$ cat src/rtl/sim_uart_bridge.sv
// sim_uart_bridge
//   HDL-side UART cosimulation endpoint. Serialises host bytes onto the DUT's
//   uart_rx line and deserialises the DUT's uart_tx line back to the host,
//   with framing, overrun and optional even-parity checking. It also exposes
//   receiver timing for cosim observation.
//
//   Optional feature macro: SIM_UART_BRIDGE_PARITY_EN
//     defined   -> even parity bit after the data bits (TX inserts, RX checks)
//     undefined -> no parity bit, rx_parity_err tied low
//
// Ports
//   clock, reset_n        single clock, asynchronous active-low reset
//   tx_data/valid/ready   host -> DUT byte handshake (ready == TX idle)
//   rx_data/valid/ready   DUT -> host byte handshake
//   rx_frame_err          1-cycle pulse, stop bit sampled low
//   rx_parity_err         1-cycle pulse, parity mismatch
//   rx_overrun            1-cycle pulse, byte dropped while rx_valid set
//   uart_rx               serial line into the DUT, idles high
//   uart_tx               serial line out of the DUT (synchronised here)
//   uart_sampling         high on each receiver sample cycle
//   uart_ticks_counter    receiver tick counter, zero-extended
//   uart_ticks_per_baud   constant TICKS_PER_BAUD
module sim_uart_bridge #(
  parameter int unsigned TICKS_PER_BAUD = 4,
  parameter int unsigned DATA_BITS      = 8,
  parameter int unsigned STOP_BITS      = 1
) (
  input  logic                 clock,
  input  logic                 reset_n,
  input  logic [DATA_BITS-1:0] tx_data,
  input  logic                 tx_valid,
  output logic                 tx_ready,
  output logic [DATA_BITS-1:0] rx_data,
  output logic                 rx_valid,
  input  logic                 rx_ready,
  output logic                 rx_frame_err,
  output logic                 rx_parity_err,
  output logic                 rx_overrun,
  output logic                 uart_rx,
  input  logic                 uart_tx,
  output logic                 uart_sampling,
  output logic [7:0]           uart_ticks_counter,
  output logic [31:0]          uart_ticks_per_baud
);

  localparam int unsigned TW = $clog2(TICKS_PER_BAUD);
  localparam int unsigned BW = $clog2(DATA_BITS + 1);

  localparam logic [TW-1:0] TICK_LAST = TW'(TICKS_PER_BAUD - 1);
  // The IDLE cycle that detects the falling edge is already the first cycle
  // of the start bit, so the mid-bit point is one count earlier in START.
  // This keeps the sample inside the bit even at TICKS_PER_BAUD = 2.
  localparam logic [TW-1:0] TICK_MID  = TW'(TICKS_PER_BAUD / 2 - 1);
  localparam logic [BW-1:0] BIT_LAST  = BW'(DATA_BITS - 1);
  localparam logic [BW-1:0] STOP_LAST = BW'(STOP_BITS - 1);

  assign uart_ticks_per_baud = 32'(TICKS_PER_BAUD);

  // ---------------------------------------------------------------- TX side
  typedef enum logic [2:0] {
    TX_IDLE,
    TX_START,
    TX_DATA,
`ifdef SIM_UART_BRIDGE_PARITY_EN
    TX_PARITY,
`endif
    TX_STOP
  } tx_state_t;

  tx_state_t            tx_state;
  logic [TW-1:0]        tx_tick;
  logic [BW-1:0]        tx_bit;   // data bit index, reused as stop bit index
  logic [DATA_BITS-1:0] tx_sh;
`ifdef SIM_UART_BRIDGE_PARITY_EN
  logic                 tx_par;
`endif

  always_ff @(posedge clock or negedge reset_n) begin
    if (!reset_n) begin
      tx_state <= TX_IDLE;
      tx_tick  <= '0;
      tx_bit   <= '0;
      tx_sh    <= '0;
      uart_rx  <= 1'b1;
      tx_ready <= 1'b1;
`ifdef SIM_UART_BRIDGE_PARITY_EN
      tx_par   <= 1'b0;
`endif
    end else begin
      case (tx_state)
        TX_IDLE: begin
          if (tx_valid) begin
            tx_sh    <= tx_data;
`ifdef SIM_UART_BRIDGE_PARITY_EN
            tx_par   <= ^tx_data;
`endif
            tx_tick  <= '0;
            uart_rx  <= 1'b0;
            tx_ready <= 1'b0;
            tx_state <= TX_START;
          end
        end
        TX_START: begin
          if (tx_tick == TICK_LAST) begin
            tx_tick  <= '0;
            tx_bit   <= '0;
            uart_rx  <= tx_sh[0];
            tx_sh    <= tx_sh >> 1;
            tx_state <= TX_DATA;
          end else begin
            tx_tick <= tx_tick + TW'(1);
          end
        end
        TX_DATA: begin
          if (tx_tick == TICK_LAST) begin
            tx_tick <= '0;
            if (tx_bit == BIT_LAST) begin
`ifdef SIM_UART_BRIDGE_PARITY_EN
              uart_rx  <= tx_par;
              tx_state <= TX_PARITY;
`else
              uart_rx  <= 1'b1;
              tx_bit   <= '0;
              tx_state <= TX_STOP;
`endif
            end else begin
              tx_bit  <= tx_bit + BW'(1);
              uart_rx <= tx_sh[0];
              tx_sh   <= tx_sh >> 1;
            end
          end else begin
            tx_tick <= tx_tick + TW'(1);
          end
        end
`ifdef SIM_UART_BRIDGE_PARITY_EN
        TX_PARITY: begin
          if (tx_tick == TICK_LAST) begin
            tx_tick  <= '0;
            tx_bit   <= '0;
            uart_rx  <= 1'b1;
            tx_state <= TX_STOP;
          end else begin
            tx_tick <= tx_tick + TW'(1);
          end
        end
`endif
        TX_STOP: begin
          if (tx_tick == TICK_LAST) begin
            tx_tick <= '0;
            if (tx_bit == STOP_LAST) begin
              tx_ready <= 1'b1;
              tx_state <= TX_IDLE;
            end else begin
              tx_bit <= tx_bit + BW'(1);
            end
          end else begin
            tx_tick <= tx_tick + TW'(1);
          end
        end
        default: tx_state <= TX_IDLE;
      endcase
    end
  end

  // ---------------------------------------------------------------- RX side
  logic [1:0] rx_sync;
  logic       rxs;

  always_ff @(posedge clock or negedge reset_n) begin
    if (!reset_n) rx_sync <= '1;
    else          rx_sync <= {rx_sync[0], uart_tx};
  end
  assign rxs = rx_sync[1];

  typedef enum logic [2:0] {
    RX_IDLE,
    RX_START,
    RX_DATA,
`ifdef SIM_UART_BRIDGE_PARITY_EN
    RX_PARITY,
`endif
    RX_STOP,
    RX_BREAK
  } rx_state_t;

  rx_state_t            rx_state;
  logic [TW-1:0]        rx_tick;
  logic [BW-1:0]        rx_bit;
  logic [DATA_BITS-1:0] rx_sh;
`ifdef SIM_UART_BRIDGE_PARITY_EN
  logic                 rx_par_bad;
`else
  assign rx_parity_err = 1'b0;
`endif

  always_ff @(posedge clock or negedge reset_n) begin
    if (!reset_n) begin
      rx_state     <= RX_IDLE;
      rx_tick      <= '0;
      rx_bit       <= '0;
      rx_sh        <= '0;
      rx_data      <= '0;
      rx_valid     <= 1'b0;
      rx_frame_err <= 1'b0;
      rx_overrun   <= 1'b0;
`ifdef SIM_UART_BRIDGE_PARITY_EN
      rx_parity_err <= 1'b0;
      rx_par_bad    <= 1'b0;
`endif
    end else begin
      rx_frame_err <= 1'b0;
      rx_overrun   <= 1'b0;
`ifdef SIM_UART_BRIDGE_PARITY_EN
      rx_parity_err <= 1'b0;
`endif
      // A load later in this block overrides the consume.
      if (rx_valid && rx_ready) rx_valid <= 1'b0;

      case (rx_state)
        RX_IDLE: begin
          rx_tick <= '0;
          if (!rxs) rx_state <= RX_START;
        end
        RX_START: begin
          if (rx_tick == TICK_MID) begin
            rx_tick <= '0;
            if (rxs) begin
              rx_state <= RX_IDLE;
            end else begin
              rx_bit   <= '0;
              rx_state <= RX_DATA;
            end
          end else begin
            rx_tick <= rx_tick + TW'(1);
          end
        end
        RX_DATA: begin
          if (rx_tick == TICK_LAST) begin
            rx_tick <= '0;
            rx_sh   <= {rxs, rx_sh[DATA_BITS-1:1]};
            if (rx_bit == BIT_LAST) begin
`ifdef SIM_UART_BRIDGE_PARITY_EN
              rx_state <= RX_PARITY;
`else
              rx_state <= RX_STOP;
`endif
            end else begin
              rx_bit <= rx_bit + BW'(1);
            end
          end else begin
            rx_tick <= rx_tick + TW'(1);
          end
        end
`ifdef SIM_UART_BRIDGE_PARITY_EN
        RX_PARITY: begin
          if (rx_tick == TICK_LAST) begin
            rx_tick    <= '0;
            rx_par_bad <= rxs ^ (^rx_sh);
            rx_state   <= RX_STOP;
          end else begin
            rx_tick <= rx_tick + TW'(1);
          end
        end
`endif
        RX_STOP: begin
          if (rx_tick == TICK_LAST) begin
            rx_tick <= '0;
`ifdef SIM_UART_BRIDGE_PARITY_EN
            if (rx_par_bad) rx_parity_err <= 1'b1;
`endif
            if (!rxs) begin
              rx_frame_err <= 1'b1;
              rx_state     <= RX_BREAK;
            end else begin
              rx_state <= RX_IDLE;
`ifdef SIM_UART_BRIDGE_PARITY_EN
              if (!rx_par_bad)
`endif
              begin
                if (rx_valid && !rx_ready) begin
                  rx_overrun <= 1'b1;
                end else begin
                  rx_data  <= rx_sh;
                  rx_valid <= 1'b1;
                end
              end
            end
          end else begin
            rx_tick <= rx_tick + TW'(1);
          end
        end
        RX_BREAK: begin
          if (rxs) rx_state <= RX_IDLE;
        end
        default: rx_state <= RX_IDLE;
      endcase
    end
  end

  always_comb begin
    uart_sampling = 1'b0;
    case (rx_state)
      RX_START:  uart_sampling = (rx_tick == TICK_MID);
      RX_DATA:   uart_sampling = (rx_tick == TICK_LAST);
`ifdef SIM_UART_BRIDGE_PARITY_EN
      RX_PARITY: uart_sampling = (rx_tick == TICK_LAST);
`endif
      RX_STOP:   uart_sampling = (rx_tick == TICK_LAST);
      default:   uart_sampling = 1'b0;
    endcase
  end

  assign uart_ticks_counter = 8'(rx_tick);

endmodule
$ cat config.mk
export PLATFORM = asap7
export DESIGN_NAME = sim_uart_bridge
export DESIGN_NICKNAME = d
export VERILOG_FILES = /design/src/rtl/sim_uart_bridge.sv
export SDC_FILE = /design/constraint.sdc
export NUM_CORES = 1
export LEC_CHECK = 0
export BUFFER_PORTS_ARGS = -buffer_cell BUFx2_ASAP7_75t_R
export CORE_MARGIN = 2.5
export CORE_UTILIZATION = 40
export CORNER = WC
export CTS_BUF_LIST = BUFx8_ASAP7_75t_R
export CTS_CLUSTER_DIAMETER = 25
export CTS_CLUSTER_SIZE = 8
export DETAILED_ROUTE_END_ITERATION = 6
export PLACE_DENSITY = 0.74
export SYNTH_ARGS = -nofsm -noshare
export SYNTH_HDL_FRONTEND = slang
export SYNTH_SLANG_ARGS = --single-unit
$ cat constraint.sdc
# times in ps, capacitances in fF
create_clock -name clock -period 480 [get_ports clock]
set_input_delay 96 -clock clock [delete_from_list [all_inputs] [get_ports clock]]
set_output_delay 96 -clock clock [all_outputs]
set_load 10 [all_outputs]
$ cat asap7_excerpts/config.mk
# From asap7/config.mk (excerpt)
# A value set with ?= is a default, which the design's own settings replace.
export DONT_USE_CELLS          = *x1p*_ASAP7* *xp*_ASAP7*
export DONT_USE_CELLS          += SDF* ICG*
export IO_PLACER_H             ?= M4
export IO_PLACER_V             ?= M5
export MIN_ROUTING_LAYER       ?= M2
export MIN_CLK_ROUTING_LAYER   ?= M4
export MAX_ROUTING_LAYER       ?= M7
$ cat asap7_excerpts/tech.lef
# From asap7/lef/asap7_tech_1x_201209.lef (excerpt)
LAYER M2
  TYPE ROUTING ;
  DIRECTION HORIZONTAL ;
  WIDTH 0.018 ;
  PITCH 0.045 0.036 ;
END M2
LAYER M3
  TYPE ROUTING ;
  DIRECTION VERTICAL ;
  PITCH 0.036 ;
  WIDTH 0.018 ;
END M3
LAYER M4
  TYPE ROUTING ;
  DIRECTION HORIZONTAL ;
  PITCH 0.048 ;
  WIDTH 0.024 ;
END M4
LAYER M5
  TYPE ROUTING ;
  DIRECTION VERTICAL ;
  PITCH 0.048 ;
  WIDTH 0.024 ;
END M5
LAYER M6
  TYPE ROUTING ;
  DIRECTION HORIZONTAL ;
  PITCH 0.064 ;
  WIDTH 0.032 ;
END M6
LAYER M7
  TYPE ROUTING ;
  DIRECTION VERTICAL ;
  PITCH 0.064 ;
  WIDTH 0.032 ;
  TYPE ROUTING ;
  DIRECTION VERTICAL ;
END M7
# From asap7/lef/asap7sc7p5t_28_R_1x_220121a.lef (excerpt)
SITE asap7sc7p5t
  CLASS CORE ;
  SIZE 0.054 BY 0.270 ;
END asap7sc7p5t
$ cat asap7_excerpts/setRC.tcl
# From asap7/setRC.tcl (excerpt)
# Resistance in kohm and capacitance in fF, per um of wire. Final timing uses extracted values instead.
set_layer_rc -layer M2 -resistance 4.62311E-02 -capacitance 1.84542E-01
set_layer_rc -layer M3 -resistance 3.63251E-02 -capacitance 1.53955E-01
set_layer_rc -layer M4 -resistance 2.03083E-02 -capacitance 1.89434E-01
set_layer_rc -layer M5 -resistance 1.93005E-02 -capacitance 1.71593E-01
set_layer_rc -layer M6 -resistance 1.18619E-02 -capacitance 1.76146E-01
set_layer_rc -layer M7 -resistance 1.25311E-02 -capacitance 1.47030E-01
set_wire_rc -signal -resistance 3.23151E-02 -capacitance 1.73323E-01
set_wire_rc -clock -resistance 5.13971E-02 -capacitance 1.44549E-01
$ cat asap7_excerpts/cells.lib
/* Parts of the Liberty data used for synthesis and timing (excerpt, values as in the source).
   Cells: for some kinds of gate, the type with the most instances after synthesis of the first run.
   Some cells of the worst setup path after layout of the first run are included. Some of that
   path's arcs have their delay table, with only the index points near the path's slews and loads.
   The other tables are samples, cut to their first index points. Units and nominal conditions, the
   same in each file, are given once. Everything else is left out. */
/* asap7/lib/NLDM/asap7sc7p5t_INVBUF_RVT_SS_nldm_220122.lib.gz */
library (asap7sc7p5t_INVBUF_RVT_SS_nldm_211120) {
  delay_model : table_lookup;
  capacitive_load_unit (1,ff);
  leakage_power_unit : "1pW";
  time_unit : "1ps";
  voltage_unit : "1V";
  input_threshold_pct_fall : 50;
  input_threshold_pct_rise : 50;
  nom_temperature : 100;
  nom_voltage : 0.63;
  output_threshold_pct_fall : 50;
  output_threshold_pct_rise : 50;
  slew_lower_threshold_pct_fall : 10;
  slew_lower_threshold_pct_rise : 10;
  slew_upper_threshold_pct_fall : 90;
  slew_upper_threshold_pct_rise : 90;
  operating_conditions (PVT_0P63V_100C) {
    process : 1;
    temperature : 100;
    voltage : 0.63;
  }
  lu_table_template (delay_template_7x7_x1) {
    variable_1 : input_net_transition;
    variable_2 : total_output_net_capacitance;
  }
  cell (BUFx2_ASAP7_75t_R) {
    area : 0.0729;
    leakage_power () {
      value : 1885.9;
    }
    pin (Y) {
      direction : output;
      function : "A";
      timing () {
        related_pin : "A";
        timing_sense : positive_unate;
        timing_type : combinational;
        cell_rise (delay_template_7x7_x1) {
          index_1 ("10, 20, 40");
          index_2 ("5.76, 11.52");
          values ( \
            "41.1868, 59.9505", \
            "44.8399, 63.53", \
            "51.6744, 70.2806" \
          );
        }
      }
    }
    pin (A) {
      direction : input;
      capacitance : 0.5065;
      rise_capacitance : 0.5065;
      fall_capacitance : 0.506375;
    }
  }
  cell (INVx1_ASAP7_75t_R) {
    area : 0.04374;
    leakage_power () {
      value : 707.158;
    }
    pin (Y) {
      direction : output;
      function : "!A";
    }
    pin (A) {
      direction : input;
      capacitance : 0.578766;
      rise_capacitance : 0.578766;
      fall_capacitance : 0.578112;
    }
  }
}
/* asap7/lib/NLDM/asap7sc7p5t_SEQ_RVT_SS_nldm_220123.lib */
library (asap7sc7p5t_SEQ_RVT_SS_nldm_220123) {
  lu_table_template (delay_template_7x7) {
    variable_1 : input_net_transition;
    variable_2 : total_output_net_capacitance;
  }
  power_lut_template (passive_power_template_7x1) {
    variable_1 : input_transition_time;
  }
  cell (DFFASRHQNx1_ASAP7_75t_R) {
    area : 0.37908;
    leakage_power () {
      value : 4004.39;
    }
    pin (QN) {
      direction : output;
      function : "IQN";
      timing () {
        related_pin : "CLK";
        timing_sense : non_unate;
        timing_type : rising_edge;
        cell_fall (delay_template_7x7) {
          index_1 ("20, 40");
          index_2 ("2.88, 5.76");
          values ( \
            "109.433, 129.978", \
            "116.347, 136.878" \
          );
        }
      }
    }
    pin (CLK) {
      direction : input;
      capacitance : 0.433982;
      rise_capacitance : 0.433982;
      fall_capacitance : 0.433396;
      internal_power () {
        when : "(!D * !RESETN * !SETN * !QN)";
        rise_power (passive_power_template_7x1) {
          index_1 ("5, 10");
          values ( \
            "0.212268, 0.210696" \
          );
        }
      }
    }
    pin (D) {
      direction : input;
      capacitance : 0.527811;
      rise_capacitance : 0.527811;
      fall_capacitance : 0.521693;
    }
    pin (RESETN) {
      direction : input;
      capacitance : 0.704025;
      rise_capacitance : 0.704025;
      fall_capacitance : 0.701066;
    }
    pin (SETN) {
      direction : input;
      capacitance : 1.02641;
      rise_capacitance : 1.02641;
      fall_capacitance : 1.0259;
    }
    ff (IQN,IQNN) {
      clear : "!SETN";
      clocked_on : "CLK";
      next_state : "!D";
      preset : "!RESETN";
    }
  }
}
/* asap7/lib/NLDM/asap7sc7p5t_SIMPLE_RVT_SS_nldm_211120.lib.gz */
library (asap7sc7p5t_SIMPLE_RVT_SS_nldm_211120) {
  lu_table_template (delay_template_7x7_x1) {
    variable_1 : input_net_transition;
    variable_2 : total_output_net_capacitance;
  }
  cell (AND3x1_ASAP7_75t_R) {
    area : 0.08748;
    pin (Y) {
      direction : output;
      function : "(A * B * C)";
      timing () {
        related_pin : "C";
        timing_sense : positive_unate;
        timing_type : combinational;
        cell_rise (delay_template_7x7_x1) {
          index_1 ("40, 80");
          index_2 ("0.72, 1.44, 2.88");
          values ( \
            "41.2338, 47.1267, 57.3482", \
            "47.3412, 53.3992, 63.8947" \
          );
        }
      }
    }
    pin (A) {
      direction : input;
      capacitance : 0.548668;
      rise_capacitance : 0.547046;
      fall_capacitance : 0.548668;
    }
    pin (B) {
      direction : input;
      capacitance : 0.511133;
      rise_capacitance : 0.511133;
      fall_capacitance : 0.501984;
    }
    pin (C) {
      direction : input;
      capacitance : 0.510343;
      rise_capacitance : 0.510343;
      fall_capacitance : 0.499426;
    }
  }
  cell (NOR2x1_ASAP7_75t_R) {
    area : 0.08748;
    pin (Y) {
      direction : output;
      function : "(!A * !B)";
      timing () {
        related_pin : "A";
        timing_sense : negative_unate;
        timing_type : combinational;
        cell_rise (delay_template_7x7_x1) {
          index_1 ("40, 80, 160");
          index_2 ("0.72, 1.44, 2.88, 5.76");
          values ( \
            "22.2957, 27.9085, 37.6717, 56.067", \
            "26.8562, 33.9783, 45.6601, 66.0198", \
            "31.4828, 40.9986, 56.349, 81.5461" \
          );
        }
      }
    }
    pin (A) {
      direction : input;
      capacitance : 0.940205;
      rise_capacitance : 0.913092;
      fall_capacitance : 0.940205;
    }
    pin (B) {
      direction : input;
      capacitance : 0.955654;
      rise_capacitance : 0.955654;
      fall_capacitance : 0.953931;
    }
  }
  cell (OR2x2_ASAP7_75t_R) {
    area : 0.08748;
    pin (Y) {
      direction : output;
      function : "(A) + (B)";
      timing () {
        related_pin : "A";
        timing_sense : positive_unate;
        timing_type : combinational;
        cell_rise (delay_template_7x7_x1) {
          index_1 ("40, 80, 160");
          index_2 ("1.44, 2.88");
          values ( \
            "39.2447, 44.5833", \
            "50.5285, 55.9877", \
            "66.483, 72.3108" \
          );
        }
      }
    }
    pin (A) {
      direction : input;
      capacitance : 0.473034;
      rise_capacitance : 0.464643;
      fall_capacitance : 0.473034;
    }
    pin (B) {
      direction : input;
      capacitance : 0.486821;
      rise_capacitance : 0.486821;
      fall_capacitance : 0.485815;
    }
  }
}
* Yosys cells after proc, flatten, opt, wreduce, memory -nomap -nowiden
Cells that the tools add are included.
** Cells by class
- Add/sub/neg operators :: 4
- Multiply operators :: 0
- Divide/modulo/power cells :: 0
- Order comparisons :: 0
- Eq/ne operators :: 28
- Shift operators :: 0
- Muxes and demuxes :: 59
- Bitwise operators :: 1
- Reductions and logical operators :: 24
** Operator list (count)
- 3-bit two-way mux :: 13
- 4-bit two-way mux :: 9
- 8-bit two-way mux :: 4
- 2-bit inequality test, second input constant :: 16
- 8-bit case mux with 3 select lines :: 1
- 1-bit two-way mux :: 18
- 3-bit case mux with 5 select lines :: 1
- 5-bit AND reduction :: 3
- 3-bit by 2-bit equality test with 1-bit output, second input constant :: 4
- 3-bit case mux with 4 select lines :: 1
- 4-bit case mux with 3 select lines :: 1
- 4-bit AND reduction :: 3
- 6-bit AND reduction :: 2
- 2-bit two-way mux :: 5
- 3-bit nonzero test :: 3
- 4-bit by 1-bit adder with 4-bit output, second input constant :: 2
- 4-bit by 3-bit equality test with 1-bit output, second input constant :: 2
- 4-bit case mux with 2 select lines :: 1
- 3-bit by 1-bit equality test with 1-bit output, second input constant :: 2
- 3-bit logical NOT :: 2
- 2-bit case mux with 3 select lines :: 1
- 2-bit nonzero test :: 3
- 2-bit by 1-bit adder with 2-bit output, second input constant :: 2
- 2-bit equality test, second input constant :: 2
- 12 further kinds :: 15
** Word-level totals
- Register bits after elaboration :: 49
- Bits in latches :: 0
- RAM bits :: 0
- Bits in read-only memories :: 0
- Input bits :: 13
- Output and inout port bits :: 55
- Memories :: 0

* Depth between registers and ports, before layout
Gate-level depths: netlist of the first run.
- Depth in word-level cells :: 6
- Depth in mapped cells :: 6
- Mapped depth without buffers :: 4

* Least setup slack after synthesis of the first run
OpenSTA, ideal clock, no wires.
- Path type :: reg2out
- Start point :: reg rx_tick[0]
- End point :: out uart_sampling
- Data arrival time :: 327.7 ps
- Data required time :: 384.0 ps
- Path slack :: 56.3 ps
- Stages on the path, launching flop included :: 5
- Path buffers :: 1
- Cells stage by stage :: DFFASRHQNx1 > INVx1 > BUFx3 > AND5x1 > OR2x2
** Between the ends
- Cells in the longest elaborated chain, start to end :: 2
- Elaborated cells on any way between the ends :: 3
- Those cells by class :: 2 x eq/ne; 1 x mux
** Ends and longest elaborated chain
- start: declaration :: RTL line 187 : logic [TW-1:0] rx_tick;
- start signal: assignment :: RTL line 234 : rx_tick <= rx_tick + TW'(1);
- start signal: assignment :: RTL line 251 : rx_tick <= rx_tick + TW'(1);
- start signal: assignment :: RTL line 289 : rx_tick <= rx_tick + TW'(1);
- 2-bit by 1-bit equality test with 1-bit output or 2-bit equality test (tied branches) :: RTL line 303, 304, 308
- 1-bit case mux with 2 select lines (*) :: RTL line 302 : case (rx_state)
- end: declaration :: RTL line 41 : output logic uart_sampling,
Mark *: on every way between the ends. The rest lies on a longest branch, timed or not.

* Worst setup path in the final report of the first run
- Start point :: reg rx_state[1]
- End point :: out uart_sampling
** Between the ends
- Cells in the longest elaborated chain, start to end :: 3
- Elaborated cells on any way between the ends :: 5
- Those cells by class :: 3 x eq/ne; 1 x mux; 1 x reduce/logical
** Ends and longest elaborated chain
- start: declaration :: RTL line 186 : rx_state_t rx_state;
- start signal: assignment :: RTL line 198 : rx_state <= RX_IDLE;
- start signal: assignment :: RTL line 222 : if (!rxs) rx_state <= RX_START;
- start signal: assignment :: RTL line 228 : rx_state <= RX_IDLE;
- 3-bit by 2-bit equality test with 1-bit output :: RTL line 302
- 2-bit OR reduction (no source line)
- 1-bit case mux with 2 select lines (*) :: RTL line 302
Marked as above.

* Use of the excerpt's cells after synthesis of the first run
** Instances and area
- DFFASRHQNx1 :: count 48, total area 18.196 µm²
- BUFx2 :: count 45, total area 3.280 µm²
- INVx1 :: count 40, total area 1.750 µm²
- AND3x1 :: count 10, total area 0.875 µm²
- NOR2x1 :: count 9, total area 0.787 µm²
- OR2x2 :: count 5, total area 0.437 µm²
- other types (27) :: count 148, total area 16.228 µm²
- total :: count 305, total area 41.553 µm²

* Slew, load and delay along the final worst setup path of the first run
Extracted parasitics: loads include the wires, and delays are computed at the effective capacitance, not at the whole load.
** Start of the path
- Path type :: reg2out
- Clock arrival at the launching flip-flop :: 67.8 ps
** Arcs
- DFFASRHQNx1 :: arc CLK to QN, edge in and out rise to fall, input wire delay 0.0 ps, input transition 26.2 ps, fanout 4, load capacitance 3.38 fF, cell delay 115.0 ps, output arrival 182.8 ps
- NOR2x1 :: arc A to Y, edge in and out fall to rise, input wire delay 0.5 ps, input transition 66.0 ps, fanout 3, load capacitance 1.98 fF, cell delay 35.9 ps, output arrival 219.2 ps
- AND3x1 :: arc C to Y, edge in and out rise to rise, input wire delay 0.2 ps, input transition 45.3 ps, fanout 3, load capacitance 2.32 fF, cell delay 54.1 ps, output arrival 273.4 ps
- OR2x2 :: arc A to Y, edge in and out rise to rise, input wire delay 0.3 ps, input transition 44.2 ps, fanout 1, load capacitance 0.79 fF, cell delay 38.0 ps, output arrival 311.7 ps
- BUFx2 :: arc A to Y, edge in and out rise to rise, input wire delay 0.1 ps, input transition 13.5 ps, fanout 1, load capacitance 10.42 fF, cell delay 56.5 ps, output arrival 368.3 ps
** End of the path
- Data arrival time :: 370.1 ps
- Data required time :: 384.0 ps
- Path slack :: 13.9 ps

==> results of run 1 <==
-- power breakdown --
part           switching, mW  internal (mW)  leakage (nW)
Sequential            0.0333          0.140           116
Combinational          0.165          0.113           296
Clock                 0.0313         0.0350          22.6
-- cell usage after synthesis, drive strengths merged --
cell type  instances  share of area, %
AND2              23               4.8
AOI21             21               5.9
XOR2               1              0.39
NOR3               1              0.39
OR2                5               1.1
TIEHI              1              0.11
OR4                5               1.3
NAND2             11               2.3
OA211              5               1.4
AND5               3              0.84
BUF               50               9.3
AO32               1              0.28
DFFASRHQN         48                44
TIELO              1              0.11
OR3                8               1.7
AOI211             3               1.3
OA21              21               5.2
AO211              7               3.9
AND3              10               2.1
OR5                1              0.28
AO22               1              0.32
NOR2              10               2.2
INV               40               4.2
AND4               4              0.98
OAI22              3               1.1
AO21              16               3.4
OAI21              5               1.4
-- through the flow --
step                      instances  util, %  total power [mW]  worst slack (ps)
after floorplan                 390        -             0.424              56.3
after global placement          451     45.6             0.446              77.4
after detailed placement        451     45.6             0.450              66.7
after CTS                       463     47.1             0.519              15.9
after global routing            463     47.1             0.539              1.09
final                           463     47.1             0.518              13.9
-- worst paths after layout --
check	depth (start not counted)	slack (ps)	endpoint
max	4	14	uart_sampling
min	1	25	rx_sync[0]
max reg2reg	6	44	rx_data[5]
min reg2reg	1	69	rx_sync[1]
max in group asynchronous	2	290	rx_state[1]
min in group asynchronous	1	49	tx_sh[0]
-- state kept, by name, summed over array words and instances, names as in the netlist --
signal and cells:
rx_sync 2, rx_valid 1, uart_rx 1, rx_tick 2
tx_state 2, tx_bit 4, tx_sh 8, tx_tick 2
rx_data 8, tx_ready 1, rx_state 3, rx_sh 8
rx_overrun 1, rx_bit 4, rx_frame_err 1
-- cells in the final DEF (no fill, tap or decap) --
cell type     n
AO21x2        1
TIELOx1      38
BUFx2        40
OR4x2         1
OR3x1         8
BUFx8         6
AND3x1       10
OAI22x1       3
XOR2x2        1
DFFASRHQNx1  48
AND2x2       23
NOR3x1        1
OR4x1         4
OA211x2       5
AND5x1        3
OR5x1         1
TIEHIx1      49
AO211x2       7
AO21x1       15
OR2x2         5
AOI211x1      3
AO32x1        1
INVx3         1
BUFx3         1
OA21x2       21
INVx5         1
AND4x1        4
INVx1        40
OAI21x1       5
NAND2x1      11
NOR2x1        9
AOI21x1      21
AO22x1        1
NOR2x2        1
-- layer usage --
layer	up-vias	wire length, um	share of wire, %
M1	1054	-	-
M2	1486	294	38
M3	156	357	46
M4	41	77	9.9
M5	0	49	6.3
M6	0	0	0
M7	-	0	0
-- cell type report --
type                            count  area (um2)  area share, %
Timing Repair Buffer               41        3.00           6.28
Multi-Input combinational cell    165        17.7           36.9
Tie cell                           87        3.81           7.96
Tap cell                           74        2.16           4.51
Inverter                           40        1.75           3.66
Sequential cell                    48        18.2           38.1
Clock inverter                      2       0.175          0.366
Clock buffer                        6        1.05           2.20
-- repair_timing --
item | 4_1_cts | 5_1_grt
setup buffers | 4 | 0
endpoints found under the setup margin | 1 | 0
hold buffers | 0 | 0
hold endpoints to repair | 0 | 0
-- cell families after synthesis --
family                    count (synthesis)  synth area share [%]
AOI/OAI and AO/OA                        83                  24.1
DFF                                      48                  43.8
other                                     2                 0.211
buffers and inverters                    90                  13.5
xor gates and xnor gates                  1                 0.386
and+or+nand+nor                          81                  18.0
==> flow_summary.ini, run 1 <==
[finish]
synthToLayoutAreaGrowth_pct = 15.0
drive_gt1_share_pct = 29.3
final_nets = 401
fin_area_um2 = 47.8
antenna_cells = 0
n_fill_cell = 531

[timing]
period_share_pct = 97.1
hold_ws_ps = 25.5
fin_setup_tns_ps = 0
rsz0062_at_grt = false
drv_slew = 0
hold_viol_final = 0
setup_viol = 0
max-slew-margin-rel_pct = 49.7
tightest_slew_ps = 161
min_period_ps = 466
fin_skew_ps = 4.37
fmax_mhz = 2150

[critical_path]
path_max_fanout = 4
slowest_delay_ps = 115
start_kind = flop
end_kind = primary output
crit_required_ps = 384
crit_family = simple AND/OR/NAND/NOR gates
crit_type = flop to primary output
path_cells = NOR2x1 -> AND3x1 -> OR2x2 -> BUFx2
cp_data_arrival_time_ps = 370
crit_start = rx_state[1]
slowest_stage = DFFASRHQNx1
critPathBufInv = 1
r2r-start = rx_tick[1]

[power]
leakagePower_nw = 435
ir_drop_v = 0.00391
pwr_density_cell_nw_per_um2 = 10800

[synth]
synth.distinct_cells = 33
netlist_area_um2 = 41.6
ys.warnings.count = 1
syn_inst = 305
ys_seq_area_share_pct = 43.8
ys_ff_latch = 48
syn-mean-instance-area_um2 = 0.136

[grt]
grt_use_m3_pct = 7.99
grt_remaining_overflow = 0
grt_max_degree = 29
top_usage_layer = M2
grt_pass1_wl_mm = 1.28
track_usage_pct = 4.12
use_m2_pct = 8.81
grt_pass1_vias = 2607
gr-usage-m4_pct = 1.88

[hold_path]
hold_start = uart_tx
hold_path.class = primary input to flop

[die]
rows = 37
initial_core_util_pct = 41.0
dieArea_um2 = 231
io_pins = 68
dieWidth_um = 15.2
core_area_um2 = 101
die_h_um = 15.2

[routing]
post-route-drc-count = 0
final_antenna_net_count = 0
drtIter0Drc = 72
vias_per_cell = 5.91
routed_wl_um = 778
firstDrtPassIters = 2
vias = 2737
wl_per_cell_um = 1.68

[place]
hpwl_um = 617
place_congestion = 0.497
placed_area_um2 = 46.3
io_buffers = 28

[status]
outcome = finished, final reports clean

[job]
maxCapViolCount = 0

[clock_network]
cts_tree = done
cts_made_buffers = 5
clock_path_buffers = 2
h-tree-depth = 2
cts_root_buffer = BUFx8
clock-sinks = 48
clkLatencyLatePin_ps = 70
cts_resized = 0
path_clk_slew_ps = 27
No activity file was read; power rests on OpenSTA's default activity.
==> run 2, diff against run 1 <==
--- a/config.mk
+++ b/config.mk
@@ -5,7 +5,7 @@
 export SDC_FILE = /design/constraint.sdc
 export NUM_CORES = 1
 export LEC_CHECK = 0
-export BUFFER_PORTS_ARGS = -buffer_cell BUFx2_ASAP7_75t_R
+export BUFFER_PORTS_ARGS = -buffer_cell BUFx4_ASAP7_75t_R
 export CORE_MARGIN = 2.5
 export CORE_UTILIZATION = 40
 export CORNER = WC
==> run 2 against run 1 <==
Net effect:
- worst hold slack gained 15 ps
- power shrank 0.44%
- design area grew 1.2%
- sequential share of layout area shrank 0.44 points
- count of clock-buffer cells in the layout shrank 1
- die area is the same
- via count shrank 1.2%
- wire length shrank 3.7%
- worst setup slack gained 2.1 ps
- largest cell class unchanged
==> flow_summary.ini, run 2 (same netlist as run 1, synthesis figures left out) <==
[status]
outcome = finished, final reports clean

[finish]
n_fill_cell = 536
drive_gt1_share_pct = 28.9
reg.largest.list = rx_data (8), rx_sh (8), tx_sh (8)
final_cell_mix = TIEHIx1 (49), DFFASRHQNx1 (48), INVx1 (41)
synthToLayoutAreaGrowth_pct = 16.4
final_nets = 401
final_util_pct = 47.7
layout.cells.non_filler = 462
antenna_cells = 0
regArea_um2 = 18.2
final_common_cell = TIEHIx1
multi_input_area_um2 = 17.7

[timing]
fin_skew_ps = 5.07
fin_setup_tns_ps = 0
drv_slew = 0
tightest_slew_ps = 180
min_period_ps = 464
hold_viol_final = 0
setup_viol = 0
max-slew-margin-rel_pct = 43.8
period_share_pct = 96.7
fmax_mhz = 2160
fin_ws_ps = 16.0
rsz0062_at_grt = false

[critical_path]
start_kind = flop
cp_data_arrival_time_ps = 368
end_kind = primary output
reg2regPathDepth = 5
path_max_fanout = 6
crit_required_ps = 384
slowest_delay_ps = 113
r2r-start = rx_tick[0]
crit_type = flop to primary output
r2r_slack_ps = 78
slowest_stage = DFFASRHQNx1
path_cells = BUFx2 -> AND5x1 -> OR2x2 -> BUFx4
r2r-end = rx_data[2]

[hold_path]
hold_path.class = primary input to flop
hold_start = uart_tx
worstHoldEndpoint = rx_sync[0]
min_path_cells = 1

[routing]
drtIter0Drc = 24
routed_wl_um = 749
final_antenna_net_count = 0
post-route-drc-count = 0
wl_per_cell_um = 1.62
vias_per_cell = 5.85
vias = 2703
firstDrtPassIters = 3

[clock_network]
cts_tree = done
clkLatencyLatePin_ps = 69
path_clk_slew_ps = 25
holdBufCountCts = 0
cts_root_buffer = BUFx8
clock_path_buffers = 2
clock-sinks = 48
cts_made_buffers = 5
h-tree-depth = 2

[place]
io_buffers = 28
dp_cells = 450
hpwl_um = 597
place_congestion = 0.522
dp_slack_ps = 79.8

[grt]
grt_max_degree = 49
track_usage_pct = 3.94
grt_remaining_overflow = 0
grt_pass1_wl_mm = 1.21
grt_pass1_vias = 2387

[die]
initial_core_util_pct = 41.0
dieArea_um2 = 231
dieWidth_um = 15.2
die_h_um = 15.2
io_pins = 68
rows = 37
core_area_um2 = 101

[power]
leakagePower_nw = 455
pwr_density_cell_nw_per_um2 = 10700
ir_drop_v = 0.00423
p_total_uw = 515

[job]
maxCapViolCount = 0
-- run 2: routing by layer --
layer	wire length [um]	vias to the layer above	GRT usage, %
M4	55	41	1.64
M2	305	1469	8.97
M1	-	1053	-
M5	49	0	1.53
M6	0	0	0
M3	339	140	7.20
M7	0	-	0
-- run 2: worst max path at each step --
stage	from	endpoint	slack, ps	cells past startpoint
global route	rx_tick[1]	uart_sampling	4	4
floorplan	rx_tick[0]	uart_sampling	56	4
finish	rx_tick[1]	uart_sampling	16	4
detailed placement	rx_tick[1]	uart_sampling	80	4
CTS	rx_tick[1]	uart_sampling	0.4	4
global placement	rx_state[2]	uart_sampling	83	3
-- run 2: worst max-delay path, delay by kind of cell, from the launching register on --
kind | cells | cell delay (ps)
buffers and inverters | 2 | 98
AND/OR/NAND/NOR | 2 | 88
flip-flops | 1 | 113
-- run 2: cell type report --
cell class	count	area share (%)
Inverter	40	3.62
Clock inverter	2	0.211
Tie cell	87	7.87
Multi-Input combinational cell	165	36.5
Sequential cell	48	37.6
Timing Repair Buffer	41	7.87
Tap cell	74	4.46
Clock buffer	5	1.81
-- run 2: report_power, final --
group	leakage, nW	switching, mW	internal [mW]
Combinational	321	0.163	0.122
Sequential	116	0.0344	0.140
Clock	17.6	0.0277	0.0285
-- run 2: through the flow --
stage / instance area, um2 / hold WS (ps)
finish: 48.3 / 40.0
global route: 48.3 / 37.2
CTS: 48.0 / 39.1
detailed placement: 47.0 / 68.5
global placement: 47.0 / 68.4
floorplan: 45.3 / 53.2
-- run 2: timing repair --
item | in CTS | in global routing
setup buffers | 0 | 5
resized for setup | 0 | 0
setup endpoints to repair | 0 | 1
==> run 3, diff against run 2 <==
--- a/config.mk
+++ b/config.mk
@@ -13,7 +13,7 @@
 export CTS_CLUSTER_DIAMETER = 25
 export CTS_CLUSTER_SIZE = 8
 export DETAILED_ROUTE_END_ITERATION = 6
-export PLACE_DENSITY = 0.74
+export PLACE_DENSITY = 0.64
 export SYNTH_ARGS = -nofsm -noshare
 export SYNTH_HDL_FRONTEND = slang
 export SYNTH_SLANG_ARGS = --single-unit
==> run 3 against run 2 <==
Net effect:
- worst hold slack worse by 2.8 ps
- design area is 0.36% higher
- worst setup slack better by 7.4 ps
- sequential share of layout area is 0.14 points lower
- sequential cell count stayed put
- combinational power is 1% higher
- clock skew is 0.50 ps lower
==> flow_summary.ini, run 3 (same netlist as run 1, synthesis figures left out) <==
[die]
rows = 37
dieWidth_um = 15.2
dieArea_um2 = 231
io_pins = 68
initial_core_util_pct = 41.0
die_h_um = 15.2
core_area_um2 = 101

[critical_path]
crit_type = flop to primary output
slowest_delay_ps = 98
end_kind = primary output
slowest_stage = DFFASRHQNx1
reg2regPathDepth = 5
cp_data_arrival_time_ps = 361
r2r-end = rx_data[1]
path_cells = INVx1 -> AND5x1 -> OR2x2 -> BUFx4
r2r-start = rx_tick[1]
path_max_fanout = 6
start_kind = flop
r2r_slack_ps = 69
crit_required_ps = 384

[place]
io_buffers = 28
dp_slack_ps = 80.1
hpwl_um = 615
place_congestion = 0.508

[status]
outcome = finished, final reports clean

[timing]
fin_skew_ps = 4.58
fin_setup_tns_ps = 0
tightest_slew_ps = 197
fmax_mhz = 2190
setup_viol = 0
rsz0062_at_grt = false
period_share_pct = 95.1
drv_slew = 0
min_period_ps = 457
max-slew-margin-rel_pct = 38.4
fin_ws_ps = 23.5
hold_viol_final = 0

[routing]
firstDrtPassIters = 3
routed_wl_um = 790
drtIter0Drc = 71
final_antenna_net_count = 0
wl_per_cell_um = 1.71
vias_per_cell = 5.91
post-route-drc-count = 0
vias = 2732

[clock_network]
path_clk_slew_ps = 28
clock-sinks = 48
cts_tree = done
h-tree-depth = 2
cts_root_buffer = BUFx8
holdBufCountCts = 0
cts_made_buffers = 5
clkLatencyLatePin_ps = 71
clock_path_buffers = 2

[finish]
multi_input_area_um2 = 17.7
reg.largest.list = rx_data (8), rx_sh (8), tx_sh (8)
drive_gt1_share_pct = 29.1
n_fill_cell = 556
final_common_cell = TIEHIx1
synthToLayoutAreaGrowth_pct = 16.8
final_nets = 400
final_cell_mix = TIEHIx1 (49), DFFASRHQNx1 (48), INVx1 (40)
regArea_um2 = 18.2
antenna_cells = 0

[hold_path]
min_path_cells = 1
hold_path.class = primary input to flop
hold_start = uart_tx
worstHoldEndpoint = rx_sync[0]

[grt]
grt_pass1_wl_mm = 1.29
grt_remaining_overflow = 0
use_m2_pct = 9.24
top_usage_layer = M2
track_usage_pct = 4.23
grt_use_m3_pct = 7.89
grt_max_degree = 49
gr-usage-m4_pct = 1.69
grt_pass1_vias = 2527

[power]
pwr_density_cell_nw_per_um2 = 10900
leakagePower_nw = 459
ir_drop_v = 0.00364

[job]
maxCapViolCount = 0
## run 3: where the power goes
part           internal [mW]  switching (mW)
clock                 0.0349          0.0322
combinational          0.122           0.166
sequential             0.140          0.0329
total                  0.297           0.231
## run 3: what timing repair did
| action | CTS | global route |
|---|---|---|
| setup buffers | 2 | 2 |
| gates resized for setup | 0 | 0 |
| setup endpoints to repair | 1 | 1 |
## run 3: cell type report
type | instances | share of cell area, %
clock buffers | 6 | 2.16
repair buffers | 40 | 7.69
well taps | 74 | 4.45
flip-flops and latches | 48 | 37.5
clock inverters | 2 | 0.361
tie cells | 87 | 7.84
multi-input cells | 165 | 36.4
inverters | 40 | 3.61
## run 3: routing by layer
metal	up-vias	wire length [um]	part of all wire, %
M4	45	59	7.5
M1	1052	-	-
M5	0	49	6.2
M7	-	0	0
M2	1504	320	41
M6	0	0	0
M3	131	361	46
## run 3: critical path: cells and delay by family, from the launching register on
kind / cells / cell delay, ps
flip-flops: 1 / 98
AND/OR/NAND/NOR: 2 / 96
buffers and inverters: 2 / 94
## run 3: worst max path at each step
stage,startpoint,to,slack (ps),cells after the start
2_1_floorplan,rx_tick[0],uart_sampling,56,4
3_3_place_gp,rx_tick[1],uart_sampling,85,4
3_5_place_dp,rx_tick[0],uart_sampling,80,4
4_1_cts,rx_state[1],uart_sampling,3,4
5_1_grt,rx_state[0],uart_sampling,10,4
6_report,rx_state[0],uart_sampling,23,4
## run 3: stage by stage
stage	hold slack (ps)	power (mW)	utilization [%]	instance area (um2)	instances
global placement	67.7	0.457	46.3	47.0	450
finish	37.2	0.528	47.8	48.5	462
floorplan	53.2	0.424	-	45.3	390
CTS	35.3	0.530	47.7	48.4	460
detailed placement	67.7	0.461	46.3	47.0	450
global route	32.7	0.551	47.8	48.5	462
